### config.mk
export PLATFORM = asap7
export DESIGN_NAME = fft8_bitrev_input_loader
export DESIGN_NICKNAME = d
export VERILOG_FILES = /design/src/rtl/fft8_bitrev_input_loader.sv
export SDC_FILE = /design/constraint.sdc
export NUM_CORES = 1
export LEC_CHECK = 0
export BUFFER_PORTS_ARGS = -buffer_cell BUFx4_ASAP7_75t_R
export CORE_MARGIN = 2.5
export CORE_UTILIZATION = 40
export CORNER = WC
export DETAILED_ROUTE_END_ITERATION = 12
export GPL_TIMING_DRIVEN = 1
export PLACE_DENSITY = 0.62
export RECOVER_POWER = 25
export SYNTH_ARGS = -nofsm -noshare
export SYNTH_HDL_FRONTEND = slang
export SYNTH_SLANG_ARGS = --single-unit
### constraint.sdc
# times in ps, capacitances in fF
create_clock -name CLK -period 990 [get_ports CLK]
set_clock_uncertainty 20 [all_clocks]
set_input_delay 99 -clock CLK [delete_from_list [all_inputs] [get_ports CLK]]
set_output_delay 99 -clock CLK [all_outputs]
set_load 0.5 [all_outputs]
### src/rtl/fft8_bitrev_input_loader.sv
// Input loader for the 8-point radix-2 FFT: gathers one complex sample per cycle
// into bit-reversed slots and presents the whole frame in parallel to stage 1.
module fft8_bitrev_input_loader #(
  parameter int DATA_WIDTH = 8
) (
  input  logic                    CLK,
  input  logic                    RST,
  input  logic [DATA_WIDTH-1:0]   IN_Real,
  input  logic [DATA_WIDTH-1:0]   IN_Img,
  input  logic                    IN_Valid,
  input  logic                    IN_Sop,
  output logic                    IN_Ready,
  output logic [8*DATA_WIDTH-1:0] OUT_Real,
  output logic [8*DATA_WIDTH-1:0] OUT_Img,
  output logic                    OUT_Valid,
  input  logic                    OUT_Ready,
  output logic [7:0]              W8_Index,
  output logic                    ERR_Sync
);

  typedef enum logic {
    FILL = 1'b0,
    FULL = 1'b1
  } state_t;

  state_t                state;
  state_t                state_next;
  logic [2:0]            cnt;
  logic [2:0]            cnt_next;
  logic                  err_q;
  logic                  err_next;
  logic                  wr_en;
  logic [2:0]            wr_slot;
  logic                  accept;
  logic [DATA_WIDTH-1:0] slot_re [8];
  logic [DATA_WIDTH-1:0] slot_im [8];

  function automatic logic [2:0] bitrev3(input logic [2:0] n);
    return {n[0], n[1], n[2]};
  endfunction

  assign accept = IN_Valid && IN_Ready;

  always_ff @(posedge CLK or posedge RST) begin
    if (RST) begin
      state <= FILL;
      cnt   <= 3'd0;
      err_q <= 1'b0;
    end else begin
      state <= state_next;
      cnt   <= cnt_next;
      err_q <= err_next;
    end
  end

  // An early SOP restarts the frame at slot 0 and flags the abort one cycle later;
  // non-SOP samples before any SOP are dropped because cnt stays at 0.
  always_comb begin
    state_next = state;
    cnt_next   = cnt;
    err_next   = 1'b0;
    wr_en      = 1'b0;
    wr_slot    = 3'd0;
    case (state)
      FILL: begin
        if (accept) begin
          if (IN_Sop) begin
            wr_en    = 1'b1;
            wr_slot  = 3'd0;
            cnt_next = 3'd1;
            err_next = (cnt != 3'd0);
          end else if (cnt != 3'd0) begin
            wr_en   = 1'b1;
            wr_slot = bitrev3(cnt);
            if (cnt == 3'd7) begin
              state_next = FULL;
              cnt_next   = 3'd0;
            end else begin
              cnt_next = cnt + 3'd1;
            end
          end
        end
      end
      FULL: begin
        if (OUT_Ready) begin
          state_next = FILL;
        end
      end
      default: begin
        state_next = FILL;
        cnt_next   = 3'd0;
      end
    endcase
  end

  always_ff @(posedge CLK or posedge RST) begin
    if (RST) begin
      for (int k = 0; k < 8; k++) begin
        slot_re[k] <= '0;
        slot_im[k] <= '0;
      end
    end else if (wr_en) begin
      slot_re[wr_slot] <= IN_Real;
      slot_im[wr_slot] <= IN_Img;
    end
  end

  for (genvar k = 0; k < 8; k++) begin : g_out
    assign OUT_Real[k*DATA_WIDTH +: DATA_WIDTH] = slot_re[k];
    assign OUT_Img[k*DATA_WIDTH +: DATA_WIDTH]  = slot_im[k];
  end

  assign IN_Ready  = (state == FILL);
  assign OUT_Valid = (state == FULL);
  assign ERR_Sync  = err_q;
  assign W8_Index  = 8'd0;

endmodule
### asap7_excerpts/config.mk
# Excerpt of asap7/config.mk
# The design's config.mk overrides what is set with ?=.
export DONT_USE_CELLS          = *x1p*_ASAP7* *xp*_ASAP7*
export DONT_USE_CELLS          += SDF* ICG*
export IO_PLACER_H             ?= M4
export IO_PLACER_V             ?= M5
export PLACE_DENSITY ?= 0.60
export MIN_ROUTING_LAYER       ?= M2
export MIN_CLK_ROUTING_LAYER   ?= M4
export MAX_ROUTING_LAYER       ?= M7
### asap7_excerpts/tech.lef
# Excerpt of asap7/lef/asap7_tech_1x_201209.lef
LAYER M2
  TYPE ROUTING ;
  DIRECTION HORIZONTAL ;
  WIDTH 0.018 ;
  PITCH 0.045 0.036 ;
END M2
LAYER M3
  TYPE ROUTING ;
  DIRECTION VERTICAL ;
  PITCH 0.036 ;
  WIDTH 0.018 ;
END M3
LAYER M4
  TYPE ROUTING ;
  DIRECTION HORIZONTAL ;
  PITCH 0.048 ;
  WIDTH 0.024 ;
END M4
LAYER M5
  TYPE ROUTING ;
  DIRECTION VERTICAL ;
  PITCH 0.048 ;
  WIDTH 0.024 ;
END M5
LAYER M6
  TYPE ROUTING ;
  DIRECTION HORIZONTAL ;
  PITCH 0.064 ;
  WIDTH 0.032 ;
END M6
LAYER M7
  TYPE ROUTING ;
  DIRECTION VERTICAL ;
  PITCH 0.064 ;
  WIDTH 0.032 ;
  TYPE ROUTING ;
  DIRECTION VERTICAL ;
END M7
# Excerpt of asap7/lef/asap7sc7p5t_28_R_1x_220121a.lef
SITE asap7sc7p5t
  CLASS CORE ;
  SIZE 0.054 BY 0.270 ;
END asap7sc7p5t
### asap7_excerpts/setRC.tcl
# Excerpt of asap7/setRC.tcl
# Resistance in kohm and capacitance in fF, per um of wire. Final timing uses extracted values instead.
set_layer_rc -layer M2 -resistance 4.62311E-02 -capacitance 1.84542E-01
set_layer_rc -layer M3 -resistance 3.63251E-02 -capacitance 1.53955E-01
set_layer_rc -layer M4 -resistance 2.03083E-02 -capacitance 1.89434E-01
set_layer_rc -layer M5 -resistance 1.93005E-02 -capacitance 1.71593E-01
set_layer_rc -layer M6 -resistance 1.18619E-02 -capacitance 1.76146E-01
set_layer_rc -layer M7 -resistance 1.25311E-02 -capacitance 1.47030E-01
set_wire_rc -signal -resistance 3.23151E-02 -capacitance 1.73323E-01
set_wire_rc -clock -resistance 5.13971E-02 -capacitance 1.44549E-01
### asap7_excerpts/cells.lib
/* Parts of the Liberty data used for synthesis and timing (excerpt, values as in the source). It
   holds, for a selection of cell families, the type with the most instances after synthesis (run
   1). Some cells of the worst setup path after synthesis (run 1) are included. Some of that path's
   arcs have their delay table, in full. Where several tables fit an arc's edges, the slowest sets
   its delay; tables that set no delay on this path are left out. All files have the units and
   conditions of the first. Other cells, attributes and tables are omitted. */
/* asap7/lib/NLDM/asap7sc7p5t_INVBUF_RVT_SS_nldm_220122.lib.gz */
library (asap7sc7p5t_INVBUF_RVT_SS_nldm_211120) {
  delay_model : table_lookup;
  capacitive_load_unit (1,ff);
  leakage_power_unit : "1pW";
  time_unit : "1ps";
  voltage_unit : "1V";
  nom_temperature : 100;
  nom_voltage : 0.63;
  operating_conditions (PVT_0P63V_100C) {
    process : 1;
    temperature : 100;
    voltage : 0.63;
  }
  lu_table_template (delay_template_7x7_x1) {
    variable_1 : input_net_transition;
    variable_2 : total_output_net_capacitance;
  }
  cell (BUFx12f_ASAP7_75t_R) {
    area : 0.26244;
    pin (Y) {
      direction : output;
      function : "A";
      timing () {
        related_pin : "A";
        timing_sense : positive_unate;
        timing_type : combinational;
        cell_fall (delay_template_7x7_x1) {
          index_1 ("5, 10, 20, 40, 80, 160, 320");
          index_2 ("5.76, 11.52, 23.04, 46.08, 92.16, 184.32, 368.64");
          values ( \
            "23.6918, 27.183, 32.9669, 43.2012, 62.624, 100.929, 177.244", \
            "25.4986, 28.969, 34.8363, 45.0602, 64.4995, 102.77, 179.099", \
            "29.0593, 32.5401, 38.3437, 48.5893, 68.0338, 106.332, 182.655", \
            "35.9052, 39.4659, 45.3064, 55.5714, 74.96, 113.255, 189.539", \
            "45.8674, 49.6192, 55.7432, 66.1975, 85.6424, 123.823, 200.111", \
            "59.0847, 63.2252, 69.7302, 80.5908, 100.303, 138.447, 214.637", \
            "76.0352, 80.6907, 87.8992, 99.342, 119.361, 157.613, 233.772" \
          );
        }
      }
    }
    pin (A) {
      direction : input;
      capacitance : 2.17579;
    }
  }
  cell (INVx1_ASAP7_75t_R) {
    area : 0.04374;
    leakage_power () {
      value : 707.158;
    }
    pin (Y) {
      direction : output;
      function : "!A";
    }
    pin (A) {
      direction : input;
      capacitance : 0.578766;
    }
  }
}
/* asap7/lib/NLDM/asap7sc7p5t_OA_RVT_SS_nldm_211120.lib.gz */
library (asap7sc7p5t_OA_RVT_SS_nldm_211120) {
  lu_table_template (delay_template_7x7_x1) {
    variable_1 : input_net_transition;
    variable_2 : total_output_net_capacitance;
  }
  cell (OA21x2_ASAP7_75t_R) {
    area : 0.10206;
    leakage_power () {
      value : 2495.68;
    }
    pin (Y) {
      direction : output;
      function : "(A1 * B) + (A2 * B)";
      timing () {
        related_pin : "B";
        timing_sense : positive_unate;
        timing_type : combinational;
        when : "(A1 * !A2)";
        cell_rise (delay_template_7x7_x1) {
          index_1 ("5, 10, 20, 40, 80, 160, 320");
          index_2 ("1.44, 2.88, 5.76, 11.52, 23.04, 46.08, 92.16");
          values ( \
            "31.3748, 37.1879, 47.3201, 66.2706, 103.404, 177.302, 324.842", \
            "32.7354, 38.5181, 48.6489, 67.6206, 104.745, 178.646, 326.18", \
            "35.238, 41.0318, 51.1656, 70.1338, 107.277, 181.18, 328.713", \
            "40.1875, 45.9779, 56.11, 75.0625, 112.223, 186.125, 333.661", \
            "48.4416, 54.4008, 64.7197, 83.7389, 120.904, 194.813, 342.381", \
            "60.4605, 66.692, 77.1917, 96.3661, 133.995, 207.638, 355.171", \
            "77.876, 84.6309, 95.6108, 115.022, 152.373, 226.569, 374.313" \
          );
        }
      }
    }
    pin (A1) {
      direction : input;
      capacitance : 0.513005;
    }
    pin (A2) {
      direction : input;
      capacitance : 0.542924;
    }
    pin (B) {
      direction : input;
      capacitance : 0.531608;
    }
  }
}
/* asap7/lib/NLDM/asap7sc7p5t_SEQ_RVT_SS_nldm_220123.lib */
library (asap7sc7p5t_SEQ_RVT_SS_nldm_220123) {
  cell (DFFASRHQNx1_ASAP7_75t_R) {
    area : 0.37908;
    leakage_power () {
      value : 4004.39;
    }
    pin (QN) {
      direction : output;
      function : "IQN";
    }
    pin (CLK) {
      direction : input;
      capacitance : 0.433982;
    }
    pin (D) {
      direction : input;
      capacitance : 0.527811;
    }
    pin (RESETN) {
      direction : input;
      capacitance : 0.704025;
    }
    pin (SETN) {
      direction : input;
      capacitance : 1.02641;
    }
    ff (IQN,IQNN) {
      clear : "!SETN";
      clocked_on : "CLK";
      next_state : "!D";
      preset : "!RESETN";
    }
  }
}
; ---- Yosys cells after proc, flatten, opt, wreduce, memory -nomap -nowiden
; Cells that the tools add are included.
[word_totals]
out_inout_bits = 139
wordCells = 54
in_bits = 21
ff_bits = 133
[classes]
bitwise = 2
n_eq_ne = 1
magnitude_cmp = 2
addsub = 1
n_mux = 24
reduce_logical = 5
[op_table]
columns = cell, count
row1 = $bwmux 64, 2
row2 = $demux 8 s3, 1
row3 = $mux 3, 7
row4 = $mux 1, 12
row5 = $mux 8, 1
row6 = $ge 4x4->1 const B, 1
row7 = $lt 4x1->1 const B, 1
row8 = $not 3->4, 1
row9 = $add 3x1->3 const B, 1
row10 = $eq 3x3->1 const B, 1
row11 = $reduce_and 3->1, 1
row12 = $reduce_bool 3->1, 1
row13 = $logic_and 1x1->1, 2
row14 = $pmux 1 s2, 1
row15 = $reduce_bool 2->1, 1
row16 = $not 1->1, 1

; ---- Longest topological paths before layout
; Gate-level depths: netlist (run 1).
[logic_depth]
depth_word = 11
depth_mapped = 7
ltp_nobuf = 4

; ---- Worst setup path after synthesis (run 1)
; Ideal clock, no wire load.
[synth_path]
path_kind = register to register
startpoint = register cnt[0]
endpoint = register slot_im (netlist bit OUT_Img[57])
setup_slack_ps = 574.3
t_required_ps = 936.0
stages_incl_launch_ff = 7
path_buffers = 2
period_less_slack_ps = 415.7
arrival_ps = 361.7
setup_ps = 34.0
path_cell_list = DFFASRHQNx1 > OR2x2 > OR5x1 > BUFx6f > BUFx12f > NAND2x1 > OA21x2
[synth_via]
elab_chain_cells = 11
elab_cells_between_ends = 16
classes_between = order compare (2) / mux (11) / bitwise (1) / reduce/logical (2)
[synth_lines]
columns = item, line
row1 = "start, declared", 28  ; logic [2:0] cnt;
row2 = "start signal, assigned", 51  ; cnt <= cnt_next;
row3 = $reduce_bool 3->1, 72  ; end else if (cnt != 3'd0) begin
row4 = $mux 3, 72
row5 = $mux 3, 67  ; if (IN_Sop) begin
row6 = $mux 3, 66  ; if (accept) begin
row7 = $mux 3, 64  ; case (state)
row8 = $not 3->4 (implied by the code), 104  ; slot_im[wr_slot] <= IN_Img;
row9 = $ge 4x4->1 (implied by the code) / $lt 4x1->1 (equally long branches), 104
row10 = $logic_and 1x1->1 (implied by the code), 104
row11 = $mux 8 (implied by the code), 104
row12 = $demux 8 s3, 104
row13 = $bwmux 64, 104
row14 = "end signal, assigned by index", 104
row15 = "end, declared", 36  ; logic [DATA_WIDTH-1:0] slot_im [8];
; Parallel ways exist; a longest one is shown, timed or not.
; A chain may end at the register's enable or synchronous reset.

; ---- Use of the excerpt's cells after synthesis (run 1)
[synth_cells_by_type]
columns = lib_cell, count, total_area_um2
row1 = INVx1, 135, 5.905
row2 = DFFASRHQNx1, 133, 50.418
row3 = OA21x2, 130, 13.268
row4 = BUFx12f, 2, 0.525
row5 = types not in the excerpt (20), 196, 17.248
row6 = total, 596, 87.363

; ---- Worst setup path after synthesis (run 1), arc by arc
; Ideal clock, no wire load.
[synth_launch]
path_kind = register to register
launch_clk_at_ps = 0.0
[synth_path_arcs]
columns = lib_cell, pins, edges, in_slew_ps, load_fF, cell_delay_ps, t_out_ps
row1 = DFFASRHQNx1, CLK -> QN, rise -> fall, 0.0, 4.32, 112.3, 112.3
row2 = OR2x2, B -> Y, fall -> fall, 73.6, 1.56, 53.8, 166.1
row3 = OR5x1, E -> Y, fall -> fall, 20.2, 1.12, 77.7, 243.8
row4 = BUFx6f, A -> Y, fall -> fall, 31.2, 8.07, 38.3, 282.1
row5 = BUFx12f, A -> Y, fall -> fall, 21.1, 9.24, 31.5, 313.6
row6 = NAND2x1, B -> Y, fall -> rise, 16.0, 0.53, 14.8, 328.5
row7 = OA21x2, B -> Y, rise -> rise, 26.7, 0.53, 33.2, 361.7
[synth_path_end]
arrival_ps = 361.7
t_required_ps = 936.0
setup_slack_ps = 574.3

==> results_dict.tcl, run 1 <==
set metrics [dict create \
    hold_violations 0 \
    critical_path_class "primary input to async pin" \
    worst_pin_slew_ps 902 \
    p_total_w 0.000584 \
    top_usage_layer "M2" \
    combPwrFrac_pct 39.0 \
    post-route-util_pct 54.0 \
    worst-path-max-fanout 68 \
    critPathLaunchType "primary input" \
    globalplace.congestion 0.543 \
    grt_util_m3_pct 12.0 \
    critical_path.slowest_cell "INVx1" \
    status "complete, but fails checks" \
    violations "max-capacitance violations, max-slew violations" \
    io_pins 160 \
    syn_to_final_growth_pct 30.0 \
    hp-class "primary input to flip-flop" \
    ys.warnings.count 1 \
    yosysMostFrequentCell "INVx1" \
    final_area_um2 114 \
    p_int_w 0.000429 \
    ys_seq_area_share_pct 57.7 \
    max_freq_mhz 1470 \
    routed_wl_mm 2.25 \
    grt_pass1_vias 5599 \
    grt_use_m4_pct 4.73 \
    start_util_pct 41.6 \
    yosysTopAreaCell "DFFASRHQNx1" \
    port_buffers 151 \
    first_pass_iters 3 \
    rsz0062_at_grt "no" \
    root_buffer "BUFx4" \
    ys_seq_elements 133 \
    period_needed_ps 680 \
    switching_power_w 0.000154 \
    vias 6150 \
    seqPwrFrac_pct 40.2 \
    place_area_um2 109 \
    overflow 0 \
    ant_nets 0 \
    leakage_nw 1070 \
    arrival_ps 796 \
    crit_family "buffers and inverters" \
    cts_tree "built" \
    synth_top_area_share_pct 57.7 \
    slew_viol_final 69 \
    cp.required_ps 1105 \
    slew_headroom_pct -182 \
    clk_latency_ps 120 \
    syn_area_per_cell_um2 0.147 \
    routed_via_density 6.24 \
    num_antenna_cells 0 \
    drv_cap 1 \
    cts_buffers 17 \
    num_rows 53 \
    drive_above_1_share_pct 36.9 \
    cpPeakStageDelay_ps 361 \
    htree_levels 4 \
    ys_async_sr_fraction_pct 100 \
    grt_pass1_wl_mm 3.32 \
    dieArea_um2 391 \
    die_x_um 19.8 \
    nets 890 \
    powerDensity_nw_per_um2 5150 \
    synth.distinct_cells 24 \
    clock-sinks 133 \
    setup_viol 0 \
    crit_chain "BUFx4 > INVx1 > BUFx5" \
    core_um2 210 \
    p_clk_share_pct 20.8 \
    clk_pin_slew_ps 20 \
    grt.total_usage_pct 6.89 \
    synth_commonest_cells "135 x INVx1, 133 x DFFASRHQNx1, 130 x OA21x2" \
    synthCells 596 \
    crit_path_end_kind "async pin" \
    vdd_drop_max_uv 1370 \
    drcViolationCount 0 \
    synth.area.top_cells "DFFASRHQNx1 58%, OA21x2 15%, NAND2x1 8.6%" \
    hold_ws_ps 4.85 \
    gr-usage-m2_pct 15.6 \
    grt_max_degree 69 \
    fin_crit_sh_pct 68.7 \
    wl_per_cell_um 2.29 \
    drt_iter0_drc 91 \
    syn_area_um2 87.4 \
    die_h_um 19.8 \
    synthFlopType "DFFASRHQNx1" \
    cts_setup_buffers 0 \
    tns_ps 0 \
    switching_share_pct 26.4 \
    critical_path_buf_inv_count 3 \
    cts.path.max_buffers 2 \
    place_hpwl_mm 1.66 \
]
==> power by group through the flow <==
stage / clock network [W] / registers [W] / logic [W]
floorplan: 0 / 0.000234 / 0.000123
global placement: 0 / 0.000236 / 0.000230
finish: 0.000122 / 0.000235 / 0.000228
detailed placement: 0 / 0.000237 / 0.000232
CTS: 0.000123 / 0.000235 / 0.000233
global route: 0.000127 / 0.000238 / 0.000243
==> registers in the layout (all words and copies together), names as in the netlist <==
register / flops
OUT_Img: 64
cnt: 3
ERR_Sync: 1
OUT_Real: 64
OUT_Valid: 1
==> stage by stage <==
step / instances / setup slack (ps)
2_1_floorplan: 735 / 238
3_3_place_gp: 955 / 495
3_5_place_dp: 955 / 483
4_1_cts: 985 / 490
5_1_grt: 985 / 258
6_report: 985 / 310
==> worst reg2reg max path, stage by stage, from the launching register on <==
cell         delay, ps
DFFASRHQNx1        130
INVx2               36
OR4x1              102
BUFx2              103
OR3x1               49
OA21x2              32
==> area by class of cell <==
class | count | area [um2]
Sequential cell | 133 | 50.4
Inverter | 136 | 5.96
Tap cell | 106 | 3.09
Tie cell | 141 | 6.17
Multi-Input combinational cell | 281 | 26.9
Timing Repair Buffer | 159 | 16.0
Clock buffer | 27 | 4.77
Fill cell | 1128 | 96.6
Clock inverter | 2 | 0.160
==> what timing repair did <==
item                                   4_1_cts  5_1_grt
endpoints found under the hold margin        1        0
hold buffers                                 1        0
gates resized for setup                      0        0
==> cells by family after synthesis <==
| group | after synthesis | share of synthesized area (%) |
|---|---|---|
| flip-flops | 133 | 57.7 |
| buffers and inverters | 180 | 11.3 |
| AO/OA/AOI/OAI | 152 | 17.6 |
| other | 2 | 0.100 |
| AND/OR/NAND/NOR | 129 | 13.2 |
==> placed cells by master (no fill, tap or decap) <==
cell type and count:
OR3x1 32, OA211x2 1, AOI22x1 1, AO21x1 17
BUFx10 18, TIEHIx1 133, BUFx2 11, AND2x2 1
INVx4 1, INVx3 1, OR2x2 1, DFFASRHQNx1 133
OAI22x1 1, BUFx4 152, OR4x1 2, OR5x1 4
NAND2x1 86, BUFx5 1, NOR2x2 2, INVx2 1
OAI21x1 2, BUFx8 4, OA21x2 130, NOR2x1 1
TIELOx1 8, INVx1 135
==> per-layer routing <==
layer  up-vias  wire length (um)
M1        2222                 -
M2        3436               857
M3         410               968
M4          82               334
M5           0                91
M6           0                 0
M7           -                 0
==> worst paths after layout <==
| kind | startpoint | to | slack [ps] | cells past startpoint |
|---|---|---|---|---|
| worst max-delay path | RST | OUT_Real[16]$_DFFE_PP0P_ | 310 | 3 |
| worst min-delay path | OUT_Ready | OUT_Valid$_DFF_PP0_ | 5 | 3 |
| worst max register to register | OUT_Valid$_DFF_PP0_ | OUT_Real[29]$_DFFE_PP0P_ | 485 | 5 |
| worst min register to register | OUT_Real[16]$_DFFE_PP0P_ | OUT_Real[16]$_DFFE_PP0P_ | 83 | 2 |
| max in group CLK | OUT_Valid$_DFF_PP0_ | OUT_Real[29]$_DFFE_PP0P_ | 485 | 5 |
| min in group asynchronous | RST | OUT_Img[57]$_DFFE_PP0P_ | 215 | 2 |
Note: power is estimated with default switching activity, not from simulation.
==> inputs of run 2 (changes only) <==
Settings changed: ABC_AREA from default to 1.
Clock period 990 ps to 670 ps, I/O delays scaled along.
==> results_dict.tcl, run 2 <==
set metrics [dict create \
    ys_seq_area_share_pct 53.8 \
    dieArea_um2 412 \
    vias 6499 \
    cp.required_ps 731 \
    arrival_ps 606 \
    wl_m2_um 815 \
    cts_tree "built" \
    num_rows 55 \
    rr_worst_depth 5 \
    syn_to_final_growth_pct 32.0 \
    globalplace.congestion 0.538 \
    routed_wl_mm 2.38 \
    synth.area.top_cells "DFFASRHQNx1 54%, OAI21x1 22%, INVx1 7.0%" \
    synthCells 635 \
    clk_pin_slew_ps 22 \
    critPathLaunchType "flip-flop" \
    ys_seq_elements 133 \
    drt_iter0_drc 138 \
    fin_crit_sh_pct 81.4 \
    critical_path.slowest_cell "DFFASRHQNx1" \
    overflow 0 \
    ys_async_sr_fraction_pct 100 \
    cts.path.max_buffers 2 \
    die_h_um 20.3 \
    final_cells 1073 \
    leakage_nw 1250 \
    seqPwrFrac_pct 36.9 \
    drv_cap 0 \
    drive_above_1_share_pct 25.5 \
    combPwrFrac_pct 38.8 \
    grt_pass1_wl_mm 3.58 \
    crit_chain "AND2x2 > NAND2x2 > BUFx6f > NAND3x1 > OAI21x1" \
    max_freq_mhz 1830 \
    cts_resized 0 \
    root_buffer "BUFx4" \
    io_pins 160 \
    tns_ps 0 \
    wl_m3_mm 1.17 \
    grt_max_degree 71 \
    critical_path_buf_inv_count 1 \
    crit_family "simple AND/OR/NAND/NOR gates" \
    hold_violations 0 \
    ant_nets 0 \
    synth.distinct_cells 22 \
    final_common_cell "OAI21x1" \
    clk_latency_ps 123 \
    dr_wl_m4_um 250 \
    first_pass_iters 4 \
    cts_buffers 17 \
    synth_commonest_cells "177 x OAI21x1, 150 x INVx1, 133 x DFFASRHQNx1" \
    synthFlopType "DFFASRHQNx1" \
    num_antenna_cells 0 \
    clock-sinks 133 \
    yosysTopAreaCell "DFFASRHQNx1" \
    worst-path-max-fanout 32 \
    status "complete, no violations" \
    period_needed_ps 545 \
    drcViolationCount 0 \
    core_um2 226 \
    switching_power_w 0.000247 \
    slew_headroom_pct 10.7 \
    powerDensity_nw_per_um2 6320 \
    routed_via_density 6.06 \
    post-route-util_pct 54.7 \
    worst_pin_slew_ps 286 \
    holdPathStages 5 \
    switching_share_pct 31.6 \
    crit_path_end_kind "flip-flop" \
    yosysMostFrequentCell "OAI21x1" \
    grt_pass1_vias 6122 \
    final_cell_mix "177 x OAI21x1, 152 x BUFx4, 149 x INVx1" \
    place_inst 1003 \
    wl_per_cell_um 2.22 \
    place_hpwl_mm 1.79 \
    syn_area_per_cell_um2 0.148 \
    vdd_drop_max_uv 2110 \
    port_buffers 151 \
    synth_top_area_share_pct 53.8 \
    start_util_pct 41.4 \
    htree_levels 4 \
    grt.total_usage_pct 7.04 \
    p_int_w 0.000533 \
    critical_path_class "flip-flop to flip-flop" \
    cp.depth 5 \
    slew_viol_final 0 \
    die_x_um 20.3 \
    ys.warnings.count 1 \
    rsz0062_at_grt "no" \
    syn_area_um2 93.7 \
    nets 971 \
    p_clk_share_pct 24.3 \
    setup_viol 0 \
    cpPeakStageDelay_ps 120 \
    hp-class "primary input to flip-flop" \
]
==> run 2: cell types whose count changed in the layout (fill, tap and decap cells not counted), moves of 15 or more <==
cell / before / now
OA21x2: 130 / 0
AO21x1: 17 / 32
OAI21x1: 2 / 177
OR3x1: 32 / 16
NOR2x1: 1 / 21
NAND2x1: 86 / 39
BUFx2: 11 / 43
==> run 2: final cells by class <==
class                   count  area (um2)
well taps                 110        3.21
inverters                 151        6.71
repair buffers            199        19.0
clock buffers              23        4.51
flip-flops and latches    133        50.4
fillers                  1232         102
multi-input cells         307        32.9
tie cells                 141        6.17
clock inverters             9       0.773
==> run 2: worst reg2reg max path, stage delays in order, from the launching register on <==
cell and delay (ps):
DFFASRHQNx1 120, AND2x2 76, NAND2x2 56, BUFx6f 71
NAND3x1 113, OAI21x1 46
==> run 2: metrics by stage <==
stage / instance area, um2 / power (W) / worst slack, ps / hold slack [ps]
2_1_floorplan: 99.8 / 0.000454 / 238 / 36.6
3_3_place_gp: 116 / 0.000597 / 147 / 61.6
3_5_place_dp: 116 / 0.000599 / 137 / 62.2
4_1_cts: 124 / 0.000791 / 128 / 7.86
5_1_grt: 124 / 0.000817 / 114 / 6.94
6_report: 124 / 0.000782 / 125 / 14.7
==> run 2: per-layer routing <==
layer / up-vias / global-route usage (%) / share of wire (%)
M7: - / 0 / 0
M1: 2446 / - / -
M2: 3612 / 13.9 / 34
M4: 119 / 3.83 / 11
M5: 0 / 2.63 / 6.0
M3: 322 / 14.1 / 49
M6: 0 / 0 / 0
==> run 2: cell families (layout without fill, tap and decap cells) <==
kind of cell           count (synthesis)  in the layout  share of synthesized area, %
DFF                                  133            133                          53.8
AOI/OAI and AO/OA                    213            213                          25.6
buffers and inverters                193            382                          11.0
and+or+nand+nor                       94             94                          9.52
other                                  2            141                        0.0934
==> run 2: final timing paths <==
| path | start | to | slack [ps] |
|---|---|---|---|
| setup / recovery | OUT_Valid$_DFF_PP0_ | OUT_Real[33]$_DFFE_PP0P_ | 125 |
| hold / removal | OUT_Ready | OUT_Valid$_DFF_PP0_ | 15 |
| setup reg to reg | OUT_Valid$_DFF_PP0_ | OUT_Real[33]$_DFFE_PP0P_ | 125 |
| hold reg to reg | OUT_Img[45]$_DFFE_PP0P_ | OUT_Img[45]$_DFFE_PP0P_ | 61 |
| max in group asynchronous | RST | OUT_Real[48]$_DFFE_PP0P_ | 383 |
| min in group asynchronous | RST | OUT_Real[42]$_DFFE_PP0P_ | 27 |
==> run 2: what timing repair did <==
action                    4_1_cts  5_1_grt
hold endpoints to repair      102        2
setup buffers                   0        0
hold buffers                   37        1
==> run 2: power groups by stage <==
| stage | clock network [W] | registers (W) | logic, W |
|---|---|---|---|
| CTS | 0.000192 | 0.000289 | 0.000311 |
| global placement | 0 | 0.000291 | 0.000306 |
| global route | 0.000199 | 0.000292 | 0.000327 |
| finish | 0.000190 | 0.000289 | 0.000303 |
| detailed placement | 0 | 0.000292 | 0.000307 |
| floorplan | 0 | 0.000288 | 0.000165 |
==> inputs of run 3 (changes only) <==
Settings changed: PLACE_DENSITY 0.62 to 0.64.
Clock period 670 ps to 441 ps, I/O delays scaled along.
==> results_dict.tcl, run 3 (synthesis gave the netlist of run 2 again) <==
set metrics [dict create \
    die_h_um 20.3 \
    cts_tree "built" \
    start_util_pct 41.4 \
    fillers 1234 \
    p_clk_share_pct 23.5 \
    drcViolationCount 0 \
    grt_pass1_vias 6268 \
    critPathLaunchType "flip-flop" \
    p_int_w 0.000806 \
    htree_levels 4 \
    place_inst 1016 \
    crit_path_end_kind "flip-flop" \
    place_hpwl_mm 1.78 \
    final_cell_mix "177 x OAI21x1, 152 x BUFx4, 148 x INVx1" \
    routed_wl_mm 2.44 \
    overflow 0 \
    syn_to_final_growth_pct 36.5 \
    cp.required_ps 510 \
    final_cells 1127 \
    critical_path_buf_inv_count 3 \
    seqPwrFrac_pct 36.9 \
    die_x_um 20.3 \
    fin_crit_sh_pct 95.7 \
    status "complete, but fails checks" \
    powerDensity_nw_per_um2 9270 \
    cpPeakStageDelay_ps 122 \
    drv_cap 0 \
    grt.total_usage_pct 7.20 \
    grt_pass1_wl_mm 3.68 \
    crit_family "buffers and inverters" \
    slew_viol_final 55 \
    routed_via_density 6.02 \
    io_pins 160 \
    slew_headroom_pct -18.6 \
    wl_per_cell_um 2.17 \
    rsz0062_at_grt "no" \
    core_um2 226 \
    drt_iter0_drc 127 \
    cts.path.max_buffers 2 \
    switching_power_w 0.000377 \
    period_needed_ps 422 \
    clk_latency_ps 122 \
    num_antenna_cells 0 \
    vdd_drop_max_uv 2840 \
    clk_pin_slew_ps 22 \
    leakage_nw 1330 \
    tns_ps 0 \
    arrival_ps 491 \
    switching_share_pct 31.9 \
    worst_pin_slew_ps 379 \
    worst-path-max-fanout 20 \
    clock-sinks 133 \
    critical_path.slowest_cell "DFFASRHQNx1" \
    first_pass_iters 2 \
    final_common_cell "OAI21x1" \
    crit_chain "INVx1 > NAND2x1 > BUFx3 > AND2x2 > OAI22x1 > BUFx2" \
    max_freq_mhz 2370 \
    grt_max_degree 55 \
    critical_path_class "flip-flop to flip-flop" \
    cts_buffers 17 \
    vias 6786 \
    num_rows 55 \
    ant_nets 0 \
    hp-class "primary input to flip-flop" \
    port_buffers 151 \
    combPwrFrac_pct 39.6 \
    root_buffer "BUFx4" \
    dieArea_um2 412 \
    nets 1025 \
    violations "max-slew violations" \
    globalplace.congestion 0.530 \
    hold_violations 0 \
    drive_above_1_share_pct 29.6 \
    setup_viol 0 \
]
-- run 3: power groups by stage --
stage               clock network, W  registers [W]  logic, W
floorplan                          0       0.000438  0.000251
global placement                   0       0.000442  0.000465
detailed placement                 0       0.000443  0.000468
CTS                         0.000282       0.000438  0.000480
global route                0.000291       0.000443  0.000505
finish                      0.000278       0.000437  0.000469
-- run 3: path summary, 6_finish.rpt --
kind                                           from                       end  slack, ps  cells after the start
max in group asynchronous                       RST   OUT_Img[23]$_DFFE_PP0P_         91                      5
hold / removal                             IN_Valid        ERR_Sync$_DFF_PP0_          9                      4
min in group asynchronous                       RST   OUT_Real[6]$_DFFE_PP0P_         65                      4
hold reg to reg            OUT_Real[40]$_DFFE_PP0P_  OUT_Real[40]$_DFFE_PP0P_         61                      1
setup / recovery                 cnt[0]$_DFFE_PP0P_        cnt[2]$_DFFE_PP0P_         19                      6
setup reg to reg                 cnt[0]$_DFFE_PP0P_        cnt[2]$_DFFE_PP0P_         19                      6
-- run 3: per-layer routing --
metal / share of wire [%] / wire [um] / up-vias / GRT usage (%)
M4: 11 / 258 / 112 / 3.86
M1: - / - / 2554 / -
M2: 38 / 920 / 3778 / 15.4
M7: 0 / 0 / - / 0
M5: 4.9 / 119 / 0 / 2.31
M6: 0 / 0 / 0 / 0
M3: 47 / 1140 / 342 / 13.8
-- run 3: area by class of cell --
cell class	instances	area (um2)	share of cell area, %
Tap cell	110	3.21	2.51
Tie cell	141	6.17	4.82
Clock inverter	10	0.846	0.661
Inverter	151	6.68	5.22
Sequential cell	133	50.4	39.4
Clock buffer	22	4.20	3.28
Timing Repair Buffer	253	23.5	18.4
Multi-Input combinational cell	307	32.9	25.7
-- run 3: per-stage QoR --
stage	hold slack, ps	cell area (um2)	power, W	worst slack [ps]	util (%)
floorplan	13.7	99.8	0.000689	8.86	-
global placement	48.1	117	0.000907	25.0	51.8
detailed placement	48.3	117	0.000911	19.8	51.8
CTS	0.0608	127	0.00120	17.0	56.2
global route	1.36	128	0.00124	8.27	56.6
finish	9.20	128	0.00119	18.9	56.6
-- run 3: what timing repair did --
item / 4_1_cts / 5_1_grt
gates resized for setup: 0 / 0
setup buffers: 0 / 6
hold endpoints to repair: 157 / 7
endpoints found under the setup margin: 0 / 11
hold buffers: 68 / 5
-- run 3: worst min-delay path, stage by stage --
cell and delay, ps:
BUFx2 24, BUFx4 40, AND3x1 33, AND2x2 33
